**src/rtl/exec_sequencer.sv**
```systemverilog
// exec_sequencer: multi-cycle control sequencer for the XMakina core.
// Walks each instruction through fetch, decode, operand, execute, memory
// and writeback states and drives the matching datapath enables.
//
// Ports:
//   clk, reset          clock and synchronous active-high reset
//   stall               hold request, honoured only in FETCH
//   fetch_done          instruction word ready (sampled in FETCH_WAIT)
//   mem_done            memory access complete (sampled in MEM)
//   branch_taken        branch condition from decode/PSW
//   macro_op[2:0]       instruction class from decoder
//   reg_wb[1:0]         register writeback byte enables from decoder
//   exec_state[3:0]     current state code when DEBUG=1, else 0
//   fetch_en .. reg_wr_en  per-state datapath enables (registered)
//   instr_retired       pulse during the final cycle of each instruction
//   retire_count        retired-instruction counter, wraps
module exec_sequencer #(
   parameter int unsigned DEBUG    = 0,
   parameter int unsigned MEM_WAIT = 2,
   parameter int unsigned CNT_W    = 16
) (
   input  logic             clk,
   input  logic             reset,
   input  logic             stall,
   input  logic             fetch_done,
   input  logic             mem_done,
   input  logic             branch_taken,
   input  logic [2:0]       macro_op,
   input  logic [1:0]       reg_wb,
   output logic [3:0]       exec_state,
   output logic             fetch_en,
   output logic             pc_fetch_wr,
   output logic             decode_en,
   output logic             alu_in_en,
   output logic             alu_out_en,
   output logic             branch_en,
   output logic             mem_en,
   output logic             mem_wr,
   output logic [1:0]       reg_wr_en,
   output logic             instr_retired,
   output logic [CNT_W-1:0] retire_count
);

   localparam int unsigned WAIT_W = (MEM_WAIT > 1) ? $clog2(MEM_WAIT) : 1;
   localparam logic [WAIT_W-1:0] WAIT_MAX = WAIT_W'(MEM_WAIT - 1);

   localparam logic [2:0] OP_BL        = 3'd0;
   localparam logic [2:0] OP_CBRANCH   = 3'd1;
   localparam logic [2:0] OP_LOAD      = 3'd3;
   localparam logic [2:0] OP_STORE     = 3'd4;
   localparam logic [2:0] OP_SYSCALL   = 3'd5;
   localparam logic [2:0] OP_COND_EXEC = 3'd6;

   typedef enum logic [3:0] {
      S_INIT       = 4'd0,
      S_FETCH      = 4'd1,
      S_FETCH_WAIT = 4'd2,
      S_INC_PC     = 4'd3,
      S_DECODE     = 4'd4,
      S_OPERAND    = 4'd5,
      S_ALU_EXEC   = 4'd6,
      S_BRANCH     = 4'd7,
      S_NOP        = 4'd8,
      S_MEM        = 4'd9,
      S_WRITE_BACK = 4'd10
   } state_t;

   state_t            state, next_state;
   logic [WAIT_W-1:0] wait_cnt, wait_nxt;
   logic              retire;

   logic       fetch_en_nxt, pc_fetch_wr_nxt, decode_en_nxt, alu_in_en_nxt;
   logic       alu_out_en_nxt, branch_en_nxt, mem_en_nxt, mem_wr_nxt;
   logic [1:0] reg_wr_en_nxt;

   // Next state, memory wait counter, retire, and next-cycle enable decode.
   // Enables are decoded from next_state so they appear registered yet line
   // up with the state they belong to; the decoder inputs they use are stable
   // from OPERAND until retire.
   always_comb begin
      next_state      = S_INIT;
      wait_nxt        = wait_cnt;
      retire          = 1'b0;
      fetch_en_nxt    = 1'b0;
      pc_fetch_wr_nxt = 1'b0;
      decode_en_nxt   = 1'b0;
      alu_in_en_nxt   = 1'b0;
      alu_out_en_nxt  = 1'b0;
      branch_en_nxt   = 1'b0;
      mem_en_nxt      = 1'b0;
      mem_wr_nxt      = 1'b0;
      reg_wr_en_nxt   = 2'b00;

      case (state)
         S_INIT:       next_state = S_FETCH;
         S_FETCH:      next_state = stall ? S_FETCH : S_FETCH_WAIT;
         S_FETCH_WAIT: next_state = fetch_done ? S_INC_PC : S_FETCH_WAIT;
         S_INC_PC:     next_state = S_DECODE;
         S_DECODE:     next_state = S_OPERAND;
         S_OPERAND: begin
            if (macro_op == OP_BL || macro_op == OP_CBRANCH)
               next_state = S_BRANCH;
            else if (macro_op == OP_SYSCALL || macro_op == OP_COND_EXEC)
               next_state = S_NOP;
            else
               next_state = S_ALU_EXEC;
         end
         S_BRANCH: begin
            // Only a taken BL needs the link register write.
            if (macro_op == OP_BL && branch_taken) begin
               next_state = S_WRITE_BACK;
            end else begin
               next_state = S_FETCH;
               retire     = 1'b1;
            end
         end
         S_ALU_EXEC: begin
            if (macro_op == OP_LOAD || macro_op == OP_STORE) begin
               next_state = S_MEM;
               wait_nxt   = '0;
            end else begin
               next_state = S_WRITE_BACK;
            end
         end
         S_MEM: begin
            next_state = S_MEM;
            if (wait_cnt != WAIT_MAX)
               wait_nxt = wait_cnt + 1'b1;
            // An early mem_done is ignored until the minimum latency elapses.
            if (mem_done && wait_cnt == WAIT_MAX) begin
               if (macro_op == OP_STORE) begin
                  next_state = S_FETCH;
                  retire     = 1'b1;
               end else begin
                  next_state = S_WRITE_BACK;
               end
            end
         end
         S_NOP: begin
            next_state = S_FETCH;
            retire     = 1'b1;
         end
         S_WRITE_BACK: begin
            next_state = S_FETCH;
            retire     = 1'b1;
         end
         default:      next_state = S_INIT;
      endcase

      case (next_state)
         S_FETCH, S_FETCH_WAIT: fetch_en_nxt    = 1'b1;
         S_INC_PC:              pc_fetch_wr_nxt = 1'b1;
         S_DECODE:              decode_en_nxt   = 1'b1;
         S_OPERAND:             alu_in_en_nxt   = 1'b1;
         S_ALU_EXEC:            alu_out_en_nxt  = 1'b1;
         S_BRANCH: begin
            branch_en_nxt   = 1'b1;
            pc_fetch_wr_nxt = branch_taken;
         end
         S_MEM: begin
            mem_en_nxt = 1'b1;
            mem_wr_nxt = (macro_op == OP_STORE);
         end
         S_WRITE_BACK:          reg_wr_en_nxt   = reg_wb;
         default: ;
      endcase
   end

   // State, wait counter, retire counter and registered enables.
   always_ff @(posedge clk) begin
      if (reset) begin
         state        <= S_INIT;
         wait_cnt     <= '0;
         retire_count <= '0;
         fetch_en     <= 1'b0;
         pc_fetch_wr  <= 1'b0;
         decode_en    <= 1'b0;
         alu_in_en    <= 1'b0;
         alu_out_en   <= 1'b0;
         branch_en    <= 1'b0;
         mem_en       <= 1'b0;
         mem_wr       <= 1'b0;
         reg_wr_en    <= 2'b00;
      end else begin
         state       <= next_state;
         wait_cnt    <= wait_nxt;
         if (retire)
            retire_count <= retire_count + 1'b1;
         fetch_en    <= fetch_en_nxt;
         pc_fetch_wr <= pc_fetch_wr_nxt;
         decode_en   <= decode_en_nxt;
         alu_in_en   <= alu_in_en_nxt;
         alu_out_en  <= alu_out_en_nxt;
         branch_en   <= branch_en_nxt;
         mem_en      <= mem_en_nxt;
         mem_wr      <= mem_wr_nxt;
         reg_wr_en   <= reg_wr_en_nxt;
      end
   end

   // The store exit depends on mem_done in the same cycle, so the retire
   // pulse is a direct decode; a reset in that cycle aborts the retire.
   assign instr_retired = retire & ~reset;
   assign exec_state    = (DEBUG != 0) ? state : 4'd0;

endmodule

```
**config.mk**
```make
export PLATFORM = asap7
export DESIGN_NAME = exec_sequencer
export DESIGN_NICKNAME = d
export VERILOG_FILES = /design/src/rtl/exec_sequencer.sv
export SDC_FILE = /design/constraint.sdc
export NUM_CORES = 1
export LEC_CHECK = 0
export BUFFER_PORTS_ARGS = -buffer_cell BUFx2_ASAP7_75t_R
export CORE_MARGIN = 1
export CORE_UTILIZATION = 45
export CORNER = TC
export DETAILED_ROUTE_END_ITERATION = 6
export PLACE_DENSITY = 0.69
export SLEW_MARGIN = 20
export SYNTH_ARGS = -nofsm -noshare
export SYNTH_HDL_FRONTEND = slang
export SYNTH_SLANG_ARGS = --single-unit
```
**constraint.sdc**
```tcl
# times in ps, capacitances in fF
create_clock -name clk -period 278 [get_ports clk]
set_input_delay 55.6 -clock clk [delete_from_list [all_inputs] [get_ports clk]]
set_output_delay 55.6 -clock clk [all_outputs]
set_load 2 [all_outputs]
```
**asap7_excerpts/config.mk**
```make
# From asap7/config.mk (excerpt)
# The design's config.mk overrides what is set with ?=.
export DONT_USE_CELLS          = *x1p*_ASAP7* *xp*_ASAP7*
export DONT_USE_CELLS          += SDF* ICG*
export PLACE_DENSITY ?= 0.60
export MIN_ROUTING_LAYER       ?= M2
export MIN_CLK_ROUTING_LAYER   ?= M4
export MAX_ROUTING_LAYER       ?= M7
```
**asap7_excerpts/tech.lef**
```lef
# From asap7/lef/asap7_tech_1x_201209.lef (excerpt)
LAYER M1
  TYPE ROUTING ;
  DIRECTION VERTICAL ;
  PITCH 0.036 ;
  WIDTH 0.018 ;
END M1
LAYER M2
  TYPE ROUTING ;
  DIRECTION HORIZONTAL ;
  WIDTH 0.018 ;
  PITCH 0.045 0.036 ;
END M2
LAYER M3
  TYPE ROUTING ;
  DIRECTION VERTICAL ;
  PITCH 0.036 ;
  WIDTH 0.018 ;
END M3
LAYER M4
  TYPE ROUTING ;
  DIRECTION HORIZONTAL ;
  PITCH 0.048 ;
  WIDTH 0.024 ;
END M4
LAYER M5
  TYPE ROUTING ;
  DIRECTION VERTICAL ;
  PITCH 0.048 ;
  WIDTH 0.024 ;
END M5
LAYER M6
  TYPE ROUTING ;
  DIRECTION HORIZONTAL ;
  PITCH 0.064 ;
  WIDTH 0.032 ;
END M6
LAYER M7
  TYPE ROUTING ;
  DIRECTION VERTICAL ;
  PITCH 0.064 ;
  WIDTH 0.032 ;
  TYPE ROUTING ;
  DIRECTION VERTICAL ;
END M7
# From asap7/lef/asap7sc7p5t_28_R_1x_220121a.lef (excerpt)
SITE asap7sc7p5t
  CLASS CORE ;
  SIZE 0.054 BY 0.270 ;
END asap7sc7p5t
```
**asap7_excerpts/setRC.tcl**
```tcl
# From asap7/setRC.tcl (excerpt)
# Resistance in kohm and capacitance in fF, per um of wire. Final timing uses extracted values instead.
set_layer_rc -layer M2 -resistance 4.62311E-02 -capacitance 1.84542E-01
set_layer_rc -layer M3 -resistance 3.63251E-02 -capacitance 1.53955E-01
set_layer_rc -layer M4 -resistance 2.03083E-02 -capacitance 1.89434E-01
set_layer_rc -layer M5 -resistance 1.93005E-02 -capacitance 1.71593E-01
set_layer_rc -layer M6 -resistance 1.18619E-02 -capacitance 1.76146E-01
set_layer_rc -layer M7 -resistance 1.25311E-02 -capacitance 1.47030E-01
set_wire_rc -signal -resistance 3.23151E-02 -capacitance 1.73323E-01
set_wire_rc -clock -resistance 5.13971E-02 -capacitance 1.44549E-01
```
**asap7_excerpts/cells.lib**
```liberty
/* An excerpt, not the whole library; the values are those that the flow read. Cells: for some kinds
   of gate, the type with the most instances after synthesis of run 1. Some cells of the worst setup
   path after layout of run 1 are included. Delay tables are given for some arcs of that path, cut
   to the rows and columns near its slews and loads. All files have the units and conditions of the
   first. Other cells, attributes and tables are omitted. */
/* asap7/lib/NLDM/asap7sc7p5t_INVBUF_RVT_TT_nldm_220122.lib.gz */
library (asap7sc7p5t_INVBUF_RVT_TT_nldm_211120) {
  delay_model : table_lookup;
  capacitive_load_unit (1,ff);
  leakage_power_unit : "1pW";
  time_unit : "1ps";
  voltage_unit : "1V";
  input_threshold_pct_fall : 50;
  input_threshold_pct_rise : 50;
  nom_temperature : 25;
  nom_voltage : 0.7;
  output_threshold_pct_fall : 50;
  output_threshold_pct_rise : 50;
  slew_lower_threshold_pct_fall : 10;
  slew_lower_threshold_pct_rise : 10;
  slew_upper_threshold_pct_fall : 90;
  slew_upper_threshold_pct_rise : 90;
  operating_conditions (PVT_0P7V_25C) {
    process : 1;
    temperature : 25;
    voltage : 0.7;
  }
  lu_table_template (delay_template_7x7_x1) {
    variable_1 : input_net_transition;
    variable_2 : total_output_net_capacitance;
  }
  cell (BUFx3_ASAP7_75t_R) {
    area : 0.08748;
    pin (Y) {
      direction : output;
      function : "A";
      max_capacitance : 92.16;
      timing () {
        related_pin : "A";
        timing_sense : positive_unate;
        timing_type : combinational;
        cell_rise (delay_template_7x7_x1) {
          index_1 ("10, 20, 40");
          index_2 ("1.44, 2.88");
          values ( \
            "17.108, 19.5031", \
            "20.3993, 22.7706", \
            "25.6271, 28.069" \
          );
        }
      }
    }
    pin (A) {
      direction : input;
      capacitance : 0.62959;
    }
  }
  cell (INVx1_ASAP7_75t_R) {
    area : 0.04374;
    leakage_power () {
      value : 51.1588;
    }
    pin (Y) {
      direction : output;
      function : "!A";
      max_capacitance : 46.08;
    }
    pin (A) {
      direction : input;
      capacitance : 0.619928;
    }
  }
  cell (INVx8_ASAP7_75t_R) {
    area : 0.1458;
    pin (Y) {
      direction : output;
      function : "!A";
      max_capacitance : 368.64;
      timing () {
        related_pin : "A";
        timing_sense : negative_unate;
        timing_type : combinational;
        cell_rise (delay_template_7x7_x1) {
          index_1 ("5, 10, 20");
          index_2 ("5.76, 11.52");
          values ( \
            "6.83401, 9.82916", \
            "8.65449, 11.6337", \
            "11.387, 15.2391" \
          );
        }
      }
    }
    pin (A) {
      direction : input;
      capacitance : 4.61057;
    }
  }
}
/* asap7/lib/NLDM/asap7sc7p5t_OA_RVT_TT_nldm_211120.lib.gz */
library (asap7sc7p5t_OA_RVT_TT_nldm_211120) {
  cell (OAI21x1_ASAP7_75t_R) {
    area : 0.11664;
    leakage_power () {
      value : 140.085;
    }
    pin (Y) {
      direction : output;
      function : "(!A1 * !A2) + (!B)";
      max_capacitance : 46.08;
    }
    pin (A1) {
      direction : input;
      capacitance : 1.1124;
    }
    pin (A2) {
      direction : input;
      capacitance : 0.952497;
    }
    pin (B) {
      direction : input;
      capacitance : 1.25069;
    }
  }
}
/* asap7/lib/NLDM/asap7sc7p5t_SEQ_RVT_TT_nldm_220123.lib */
library (asap7sc7p5t_SEQ_RVT_TT_nldm_220123) {
  lu_table_template (delay_template_7x7) {
    variable_1 : input_net_transition;
    variable_2 : total_output_net_capacitance;
  }
  cell (DFFHQNx1_ASAP7_75t_R) {
    area : 0.2916;
    leakage_power () {
      value : 229.737;
    }
    pin (QN) {
      direction : output;
      function : "IQN";
      max_capacitance : 46.08;
      timing () {
        related_pin : "CLK";
        timing_sense : non_unate;
        timing_type : rising_edge;
        cell_fall (delay_template_7x7) {
          index_1 ("20, 40");
          index_2 ("0.72, 1.44, 2.88");
          values ( \
            "50.4067, 55.6394, 63.9543", \
            "56.0443, 61.2689, 69.5821" \
          );
        }
      }
    }
    pin (CLK) {
      direction : input;
      capacitance : 0.474736;
    }
    pin (D) {
      direction : input;
      capacitance : 0.558822;
    }
    ff (IQN,IQNN) {
      clocked_on : "CLK";
      next_state : "!D";
    }
  }
}
/* asap7/lib/NLDM/asap7sc7p5t_SIMPLE_RVT_TT_nldm_211120.lib.gz */
library (asap7sc7p5t_SIMPLE_RVT_TT_nldm_211120) {
  lu_table_template (delay_template_7x7_x1) {
    variable_1 : input_net_transition;
    variable_2 : total_output_net_capacitance;
  }
  cell (AND2x2_ASAP7_75t_R) {
    area : 0.08748;
    leakage_power () {
      value : 149.786;
    }
    pin (Y) {
      direction : output;
      function : "(A * B)";
      max_capacitance : 92.16;
    }
    pin (A) {
      direction : input;
      capacitance : 0.483326;
    }
    pin (B) {
      direction : input;
      capacitance : 0.526322;
    }
  }
  cell (AND4x1_ASAP7_75t_R) {
    area : 0.10206;
    pin (Y) {
      direction : output;
      function : "(A * B * C * D)";
      max_capacitance : 46.08;
      timing () {
        related_pin : "A";
        timing_sense : positive_unate;
        timing_type : combinational;
        cell_rise (delay_template_7x7_x1) {
          index_1 ("5, 10");
          index_2 ("0.72, 1.44, 2.88");
          values ( \
            "26.4162, 30.5538, 37.5555", \
            "27.5484, 31.7214, 38.6715" \
          );
        }
      }
    }
    pin (A) {
      direction : input;
      capacitance : 0.59462;
    }
    pin (B) {
      direction : input;
      capacitance : 0.552521;
    }
    pin (C) {
      direction : input;
      capacitance : 0.549304;
    }
    pin (D) {
      direction : input;
      capacitance : 0.567779;
    }
  }
  cell (AND4x2_ASAP7_75t_R) {
    area : 0.11664;
    pin (Y) {
      direction : output;
      function : "(A * B * C * D)";
      max_capacitance : 92.16;
      timing () {
        related_pin : "A";
        timing_sense : positive_unate;
        timing_type : combinational;
        cell_rise (delay_template_7x7_x1) {
          index_1 ("20, 40, 80");
          index_2 ("1.44, 2.88");
          values ( \
            "36.3414, 41.0881", \
            "42.2259, 46.9299", \
            "51.1728, 55.9796" \
          );
        }
      }
    }
    pin (A) {
      direction : input;
      capacitance : 0.594102;
    }
    pin (B) {
      direction : input;
      capacitance : 0.551155;
    }
    pin (C) {
      direction : input;
      capacitance : 0.548683;
    }
    pin (D) {
      direction : input;
      capacitance : 0.565816;
    }
  }
  cell (NOR2x1_ASAP7_75t_R) {
    area : 0.08748;
    leakage_power () {
      value : 82.0628;
    }
    pin (Y) {
      direction : output;
      function : "(!A * !B)";
      max_capacitance : 46.08;
      timing () {
        related_pin : "B";
        timing_sense : negative_unate;
        timing_type : combinational;
        cell_rise (delay_template_7x7_x1) {
          index_1 ("10, 20");
          index_2 ("0.72, 1.44, 2.88");
          values ( \
            "9.71345, 12.7294, 18.3724", \
            "12.2779, 15.8252, 21.623" \
          );
        }
      }
    }
    pin (A) {
      direction : input;
      capacitance : 1.00136;
    }
    pin (B) {
      direction : input;
      capacitance : 1.01718;
    }
  }
  cell (NOR2x2_ASAP7_75t_R) {
    area : 0.1458;
    pin (Y) {
      direction : output;
      function : "(!A * !B)";
      max_capacitance : 92.16;
      timing () {
        related_pin : "B";
        timing_sense : negative_unate;
        timing_type : combinational;
        cell_fall (delay_template_7x7_x1) {
          index_1 ("20, 40, 80");
          index_2 ("1.44, 2.88, 5.76");
          values ( \
            "11.8038, 14.945, 20.0166", \
            "15.4181, 19.7415, 26.3428", \
            "20.3562, 26.1443, 35.2838" \
          );
        }
      }
    }
    pin (A) {
      direction : input;
      capacitance : 1.93079;
    }
    pin (B) {
      direction : input;
      capacitance : 2.05083;
    }
  }
}
```
The excerpt's cells in the synthesized netlist of run 1 --
Instances and area:
- INVx1 | number 36, area of all instances 1.575 um^2
- DFFHQNx1 | number 31, area of all instances 9.040 um^2
- OAI21x1 | number 15, area of all instances 1.750 um^2
- NOR2x1 | number 12, area of all instances 1.050 um^2
- AND2x2 | number 11, area of all instances 0.962 um^2
- AND4x1 | number 5, area of all instances 0.510 um^2
- AND4x2 | number 2, area of all instances 0.233 um^2
- INVx8 | number 1, area of all instances 0.146 um^2
- NOR2x2 | number 1, area of all instances 0.146 um^2
- other types (26) | number 88, area of all instances 9.098 um^2
- total | number 202, area of all instances 24.509 um^2

Cell delays on the worst setup path of the routed design of run 1 --
Extracted parasitics: loads include the wires, and delays are computed at the effective capacitance, not at the whole load.
Launch: path type flip-flop to output port, launch clock arrival 51.4 ps
Arcs:
- DFFHQNx1 | pins CLK->QN, edge in and out rise->fall, input wire delay 0.0 ps, input transition 31.9 ps, output load 1.95 fF, arc delay 61.8 ps
- BUFx6f | pins A->Y, edge in and out fall->fall, input wire delay 0.1 ps, input transition 29.2 ps, output load 4.66 fF, arc delay 25.3 ps
- INVx8 | pins A->Y, edge in and out fall->rise, input wire delay 0.3 ps, input transition 10.9 ps, output load 2.86 fF, arc delay 7.3 ps
- AND4x1 | pins A->Y, edge in and out rise->rise, input wire delay 0.2 ps, input transition 6.7 ps, output load 1.54 fF, arc delay 31.4 ps
- AND4x2 | pins A->Y, edge in and out rise->rise, input wire delay 0.1 ps, input transition 22.3 ps, output load 2.83 fF, arc delay 41.5 ps
- NOR2x2 | pins B->Y, edge in and out rise->fall, input wire delay 0.2 ps, input transition 23.2 ps, output load 2.09 fF, arc delay 13.8 ps
- NOR2x1 | pins B->Y, edge in and out fall->rise, input wire delay 0.3 ps, input transition 17.5 ps, output load 0.66 fF, arc delay 11.3 ps
- BUFx3 | pins A->Y, edge in and out rise->rise, input wire delay 0.0 ps, input transition 15.2 ps, output load 2.10 fF, arc delay 19.8 ps
End of the path: arrival 265.2 ps, data required time 222.4 ps, path slack -42.8 ps

==> results.txt, run 1 <==
* Result of the run: finished, violations left
- The checks that failed: negative setup slack.
- Net switching is 27.2% of the power.
* DR WL/cell: 1.42 um
- The first routing iteration left 38 violations.
- Proportion of power drawn by combinational gates: 20.5%
- The count of nets left with antenna violations once routing finished came out at 0.
* Largest fanout on the critical path: 4
- Setup repair after global routing could not meet its margin everywhere.
* Clock tree from TritonCTS: done
* Maximum clock path buffer count: 2
- Total number of H-tree levels: 2
- Fill cell count: 300
- Startpoint of the worst-slack reg-to-reg timing path: state[0]$_SDFF_PP0_
- Measured along the x axis, the die boundary spans 9.38 um.
- Critical-path cell list: BUFx6f, INVx8, AND4x1, AND4x2, NOR2x2, NOR2x1, BUFx3
* Hpwl dp: ~370 um
- The first global-routing pass estimated 756 um of wire.
- Area growth syn-to-layout: 32.3%
- Minimum clock period after layout: ~320 ps
- Data required time of the critical path: 222 ps
- The synthesized netlist contains 35 unique library cells.
- Leakage power: 34.8 nW
- Summed over all layers, the global routing overflow is 0.
- After clock tree synthesis, the clock-pin slew on the worst setup and hold paths is 32 ps.
* Starting density of the core: 45.8%
* Gate count after technology mapping: 202
- Post-DP Area: a little over 30 sq um
- Pin count of the biggest net entering global routing: 21
* Most common library cell in the layout ignoring fill and taps: BUFx2
* Max Freq: 3.12 GHz
* GRT Resource Usage Total: 6.64%
* Fin Hold WS: 18.2 ps
- STA classifies the critical path endpoint as an output pin.
- Vias after detailed routing: roughly 1,900
- Max-cap violations: 0
- In this run the cell area of the synthesized design comes to 24.5 sq um.
- Of all flip-flops after synthesis, the portion carrying an async set or reset was 0%.
- Number of clock buffers inserted by TritonCTS: 5
- For this run, the register share of the synthesized area comes to ~37%.
* Clock skew after layout: around 5.6 ps
- The critical path is of the reg -> out type.
- Sequential cell area: between 9 and 10 sq um
- Sequential cells account for 50.9% of the total power.
- The pre-antenna-repair detailed-routing pass consisted of 3 iterations.
* Final Cycle Share: 115%
* Nature of the critical path startpoint: register
- Final wirelength: 468 um
- For the pin with the worst max-slew slack, the measured transition is 74.7 ps.
* Multi-input logic area: 12.8 sq um
- End of the worst register-to-register path: retire_count[1]$_SDFFE_PP0P_
- Num Clock Sinks: 31
- Nets: 285
* Number of vias per cell: between 5 and 6
- # DRC: 0
* Worst-case reg-to-reg path depth: 10
* Source-to-sink clock delay at the later pin of the worst-skew pair: just over 50 ps
- Cells with a size suffix above 1 make up around 45% of the layout.
- In the post-route analysis, the smallest setup slack over all paths is -42.8 ps.
- Setup slack on the worst reg-to-reg path comes out at -11 ps.
- Ratio of total power to cell area: 8500 nW/um^2
* Slowest-stage cell, CP: DFFHQNx1
* Hold Fails Final Rpt: 0
- The floorplan step defined a core boundary enclosing 53.5 sq um.
* P_int: 0.201 mW
- Arrival @ worst endpoint: 265 ps
* Height of the die: ~9.4 um
- The worst hold path was traced through 2 stages.
- Master cell of the clock root buffer: BUFx2
- In this run the tightest slew margin relative to its limit is 76.7%.
- Largest vdd supply drop: 2.46 mV
- Most instantiated flip-flop cell in the synthesis netlist: DFFHQNx1
- Synthesis inferred 31 register bits.
- Number of global-route vias before repair: ~1,800
- Leaving out fill and tap cells, the most frequent cells in the layout are 42 x BUFx2, 36 x INVx1, 31 x DFFHQNx1, 31 x BUFx3, 15 x OAI21x1.
- Slew Limit Fails: 0
- Final Cell Area: 32.4 sq um
* Net switching power: around 0.075 mW
- Startpoint of the worst setup timing path: state[0]$_SDFF_PP0_
- Site row count: 27
* Average size of a mapped cell: about 0.12 sq um
* Number of failing setup endpoints in the final timing report: 15
- The clock network burns 28.7% of the power.
* RD Place Congestion: 0.509
- Startpoint of the most critical hold path: reg_wb[1]
* Largest incremental delay on the critical path: ~62 ps
- For this run, the number of Yosys warnings is 1.
- 0 antenna diodes ended up in the layout.
- The tightest min-delay check is of the in -> reg type.
- Number of port buffers: 37
- Floorplan die area: 88.0 sq um
* Boundary Pins: 42
* Hold endpoint: reg_wr_en[1]$_SDFF_PP0_
power groups by stage:
stage / Clock (mW) / Sequential (mW) / Combinational, mW
2_1_floorplan: 0 / 0.145 / 0.0403
3_3_place_gp: 0 / 0.147 / 0.0490
3_5_place_dp: 0 / 0.147 / 0.0491
4_1_cts: 0.0807 / 0.140 / 0.0534
5_1_grt: 0.0842 / 0.140 / 0.0587
6_report: 0.0790 / 0.140 / 0.0565
routing by layer:
| layer | vias to the layer above | routed length (um) | share of wire (%) | global-route usage, % |
|---|---|---|---|---|
| M2 | 985 | 192 | 41 | 14.7 |
| M3 | 110 | 210 | 45 | 12.5 |
| M6 | 0 | 0 | 0 | 0 |
| M7 | - | 0 | 0 | 0 |
| M1 | 813 | - | - | - |
| M5 | 0 | 13 | 2.8 | 2.16 |
| M4 | 21 | 52 | 11 | 3.10 |
kinds of logic (layout without fill, tap and decap cells):
group                     Yosys count  count (layout)  share of synthesized area (%)
AOI/OAI and AO/OA                  38              38                           17.5
xor gates and xnor gates            5               5                           3.33
buffers and inverters              51             121                           12.5
DFF                                31              31                           36.9
other                               1               4                          0.178
and+or+nand+nor                    76              76                           29.6
critical path: cells and delay by family (launching register included):
kind / cells / cell delay, ps
flip-flops: 1 / 62
AND/OR/NAND/NOR: 4 / 98
buffers and inverters: 3 / 52
cell usage after synthesis, types with 3 or more instances:
library cell,count,area [sq um]
AND2x2,11,0.962
AND3x1,11,0.962
AND4x1,5,0.510
AND5x1,5,0.583
AO21x1,7,0.612
BUFx2,8,0.583
DFFHQNx1,31,9.04
INVx1,36,1.57
NAND2x1,4,0.350
NOR2x1,12,1.05
OA211x2,9,1.05
OAI21x1,15,1.75
OR2x2,5,0.437
OR3x1,9,0.787
OR4x1,5,0.510
OR5x1,3,0.350
XNOR2x2,3,0.481
what timing repair did:
item                                    4_1_cts  5_1_grt
pin swaps                                     8       10
gates resized for setup                       3        7
hold buffers                                  0        0
cloned                                        0        0
setup buffers                                 7        5
endpoints found under the setup margin        4       21
metrics by stage:
stage               utilization [%]  setup WS [ps]  std cells  TNS (ps)  power (mW)
global placement               56.5           1.12        312         0       0.196
finish                         60.6          -42.8        329      -133       0.276
CTS                            59.2          -43.8        327      -201       0.274
global route                   60.6          -51.6        329      -239       0.283
floorplan                         -           1.37        205         0       0.185
detailed placement             56.5          -2.03        312     -2.03       0.196
state kept, by name (all words and copies together), names as in the netlist:
name,count
pc_fetch_wr,1
mem_wr,1
alu_out_en,1
mem_en,1
fetch_en,1
reg_wr_en,2
decode_en,1
state,4
wait_cnt,1
retire_count,16
alu_in_en,1
branch_en,1
worst max-delay path by stage:
stage	to	slack [ps]	depth (start not counted)
3_3_place_gp	instr_retired	1	6
6_report	instr_retired	-43	7
2_1_floorplan	retire_count[10]$_SDFFE_PP0P_	1	7
5_1_grt	instr_retired	-52	7
4_1_cts	instr_retired	-44	7
3_5_place_dp	retire_count[7]$_SDFFE_PP0P_	-2	6
cell type report:
| cell class | count | share of cell area [%] |
|---|---|---|
| multi-input combinational | 119 | 39.4 |
| clock buffer | 8 | 2.07 |
| sequential | 31 | 27.9 |
| tie | 4 | 0.540 |
| inverter | 39 | 5.67 |
| timing repair buffer | 74 | 19.6 |
| tap | 54 | 4.86 |
(Power assumes the default switching activity.)
==> run 2: changes to the inputs <==
--- a/config.mk
+++ b/config.mk
@@ -5,12 +5,13 @@
 export SDC_FILE = /design/constraint.sdc
 export NUM_CORES = 1
 export LEC_CHECK = 0
+export ABC_AREA = 1
 export BUFFER_PORTS_ARGS = -buffer_cell BUFx2_ASAP7_75t_R
 export CORE_MARGIN = 1
 export CORE_UTILIZATION = 45
 export CORNER = TC
 export DETAILED_ROUTE_END_ITERATION = 6
-export PLACE_DENSITY = 0.69
+export PLACE_DENSITY = 0.67
 export SLEW_MARGIN = 20
 export SYNTH_ARGS = -nofsm -noshare
 export SYNTH_HDL_FRONTEND = slang
==> run 2 against run 1 <==
The flow still finishes with violations (negative setup slack). Via count grew 11%. First-iteration DRC count decreased by 37%. Non-clock buffer count is 7 lower. Global-route usage fell by 0.27 points. Clock-buffer cell count fell by 1. Critical path type unchanged. Largest power group unchanged.
==> results.txt, run 2 <==
- Global-route wire length before repair: 908 um (+20%)
- The initial cell density of the core is 45.7% (-0.10 points).
* Ranking of synthesized cells by area: DFFHQNx1 28%, NOR2x1 11%, NAND2x1 8.4%
- Hpwl dp: 435 um (+19%)
* Yosys top cell by area: DFFHQNx1
* Final wirelength: 537 um (+15%)
- Fill cell count: 409 (+36%)
* Max Freq: 3.21 GHz (+3.0%)
- The worst hold slack across all endpoints came to 21.3 ps (+3.05 ps).
* Router iterations before antenna repair: 2 (-1)
- GRT Resource Usage Total: 6.36% (-0.27 points)
- In this run the clock root is driven by a BUFx2.
- Top reg by flops: retire_count
- Post-synthesis instance area: 32.2 sq um (+31%)
- The last weighted congestion value of the routability-driven placer is 0.529 (+3.9%).
- Setup ws final: -33.4 ps (+9.46 ps)
* Site row count: 31 (+15%)
* Commonest cells after routing, fill and taps aside: 45 x INVx1, 41 x NOR2x1, 41 x BUFx2
- Number of port buffers: 37 (unchanged)
- Failing checks: negative setup slack
- The total power per unit cell area came to 7020 nW/um^2 (-17%).
* Slew Limit Fails: 0 (unchanged)
- The number of vias after detailed routing came to 2,144 (+11%).
- Clock skew after layout: 4.13 ps (-1.45 ps)
- Number of global-route vias before repair: 2,141 (+19%)
- Number of flip-flops in the largest register: 16 (unchanged)
- The die area is 109 sq um (+24%).
* Average size of a mapped cell: 0.118 sq um (-3.1%)
* Largest vdd supply drop: 1.78 mV (-28%)
- Nature of the critical path startpoint: register
- The CTS sink count was 31 (unchanged).
- The vias per cell was 5.33 (-9.0%).
- The number of buffers inserted by hold repair at cts came to 0 (unchanged).
* Die outline width: 10.5 um (+12%)
- Clock tree from TritonCTS: done
- Largest fanout on the critical path: 3 (-1)
* Top cells by instance count after synthesis: 46 x INVx1, 42 x NOR2x1, 31 x DFFHQNx1, 31 x NAND2x1, 17 x AOI21x1
- The worst slew margin relative to its limit is 82.7% (+6.0 points).
- The largest net degree at the start of global routing came to 16 (-24%).
- Leakage power: 39.0 nW (+12%)
- The count of nets left with antenna violations after detail routing is 0 (unchanged).
* Largest registers in the final layout: retire_count: 16 flops, state: 4 flops, reg_wr_en: 2 flops
- By instance count, the leading cell after synthesis is INVx1.
- Minimum clock period after layout: 311 ps (-9.46 ps)
- Async set-reset flop share out of synthesis: 0% (unchanged)
- The number of hold violations in the final report was 0 (unchanged).
- Source-to-sink clock delay at the later pin of the worst-skew pair: 50 ps (about the same)
* Most instantiated flip-flop cell in the synthesis netlist: DFFHQNx1
- The sequential share of the synthesized area is 28.1% (-8.8 points).
- The number of warnings printed during yosys synthesis is 1 (unchanged).
* Class of the tightest hold or removal check: in -> reg
- The worst setup path is captured at an output pin.
- # DRC: 0 (unchanged)
- Max-cap violations: 0 (unchanged)
* Utilization of the core after routing: 56.1% (-4.5 points)
- Number of storage elements in the synthesis netlist: 31 (unchanged)
- The number of distinct library cells after synthesis is 27 (-23%).
- Data required time of the critical path: 222 ps (about the same)
- The global route total overflow came to 0 (unchanged).
- Nets: 351 (+23%)
- The core area came to 70.5 sq um (+32%).
- Unrepaired setup endpoints after global routing: yes
* Worst-margin pin slew: 55.4 ps (-19.3 ps)
- The library cell used most frequently in the layout, excluding fill and tap cells, is INVx1.
- Result of the run: finished, violations left
- Clk pin slew, worst setup/hold paths: 29 ps (-3 ps)
- Number of clock buffers inserted by TritonCTS: 5 (unchanged)
- The starting DRC count in detailed routing was 24 (-37%).
- The critical path is of the reg -> out type.
- Number of failing setup endpoints in the final timing report: 1 (-14)
- Final Cycle Share: 112% (-3.4 points)
* Gate count after technology mapping: 274 (+36%)
* Arrival @ worst endpoint: 256 ps (-9 ps)
- The fraction of layout instances using a drive strength above 1 came to 38.8% (-6.6 points).
- The H-tree depth was 2 (unchanged).
- The average routed wire per standard cell is 1.34 um (-6.1%).
* Post-synth top area share: 28.1% (-8.8 points)
- The vertical extent of the die came to 10.5 um (+12%).
- Relative to the synthesized area, the layout overhead comes to 22.8%.
- The maximum number of buffers from clock root to sink is 2 (unchanged).
- The boundary pin count was 42 (unchanged).
- Number of antenna repair diodes: 0 (unchanged)
[run 2: cell type report]
type | count | area (sq um) | share of cell area (%)
Clock buffer | 7 | 0.685 | 1.73
Inverter | 56 | 2.74 | 6.93
Multi-Input combinational cell | 175 | 19.5 | 49.3
Sequential cell | 31 | 9.07 | 22.9
Tap cell | 62 | 1.81 | 4.57
Tie cell | 4 | 0.175 | 0.442
Timing Repair Buffer | 67 | 5.57 | 14.1
[run 2: final timing paths]
kind	to	from	slack, ps	cells past startpoint
setup / recovery	instr_retired	state[0]$_SDFF_PP0_	-33	9
hold / removal	reg_wr_en[1]$_SDFF_PP0_	reg_wb[1]	21	3
setup reg to reg	retire_count[1]$_SDFFE_PP0P_	state[0]$_SDFF_PP0_	4	12
hold reg to reg	retire_count[8]$_SDFFE_PP0P_	retire_count[8]$_SDFFE_PP0P_	52	1
[run 2: critical path, stage by stage, from the launching register on]
cell      delay, ps
DFFHQNx2         77
INVx4            15
NAND2x2          12
NOR2x2           14
INVx3            10
NOR2x2           13
NOR2x2           12
NAND2x2          15
AND2x4           20
BUFx6f           15
[run 2: where the power goes]
| group | internal (mW) | total [mW] | switching [mW] |
|---|---|---|---|
| registers | 0.136 | 0.138 | 0.00247 |
| logic | 0.0207 | 0.0556 | 0.0349 |
| clock network | 0.0398 | 0.0838 | 0.0439 |
[run 2: what timing repair did]
item | 4_1_cts | 5_1_grt
setup endpoints to repair | 1 | 13
setup buffers | 6 | 3
pin swaps | 3 | 6
gates resized for setup | 5 | 8
[run 2: logic make-up (layout without fill, tap and decap cells)]
kind of cell / after synthesis / count (layout) / share of synthesized area, %
AOI/OAI and AO/OA: 41 / 41 / 14.5
xor gates and xnor gates: 8 / 8 / 3.98
buffers and inverters: 67 / 130 / 11.8
DFF: 31 / 31 / 28.1
other: 1 / 4 / 0.136
and+or+nand+nor: 126 / 126 / 41.5
[run 2: per-stage QoR]
stage	instances	power, mW	setup WS [ps]	setup TNS [ps]	instance area [sq um]
after CTS	399	0.278	-34.5	-34.7	39.0
after global placement	386	0.196	3.67	0	37.7
final	402	0.278	-33.4	-33.4	39.5
after detailed placement	386	0.197	1.18	0	37.7
after floorplan	277	0.185	-7.22	-7.22	32.5
after global routing	402	0.286	-44.2	-62.8	39.5
[run 2: routing by layer]
| metal | track usage (%) | wire length (um) |
|---|---|---|
| M7 | 0 | 0 |
| M6 | 0 | 0 |
| M5 | 2.49 | 24 |
| M4 | 2.57 | 41 |
| M3 | 11.8 | 241 |
| M2 | 14.3 | 229 |
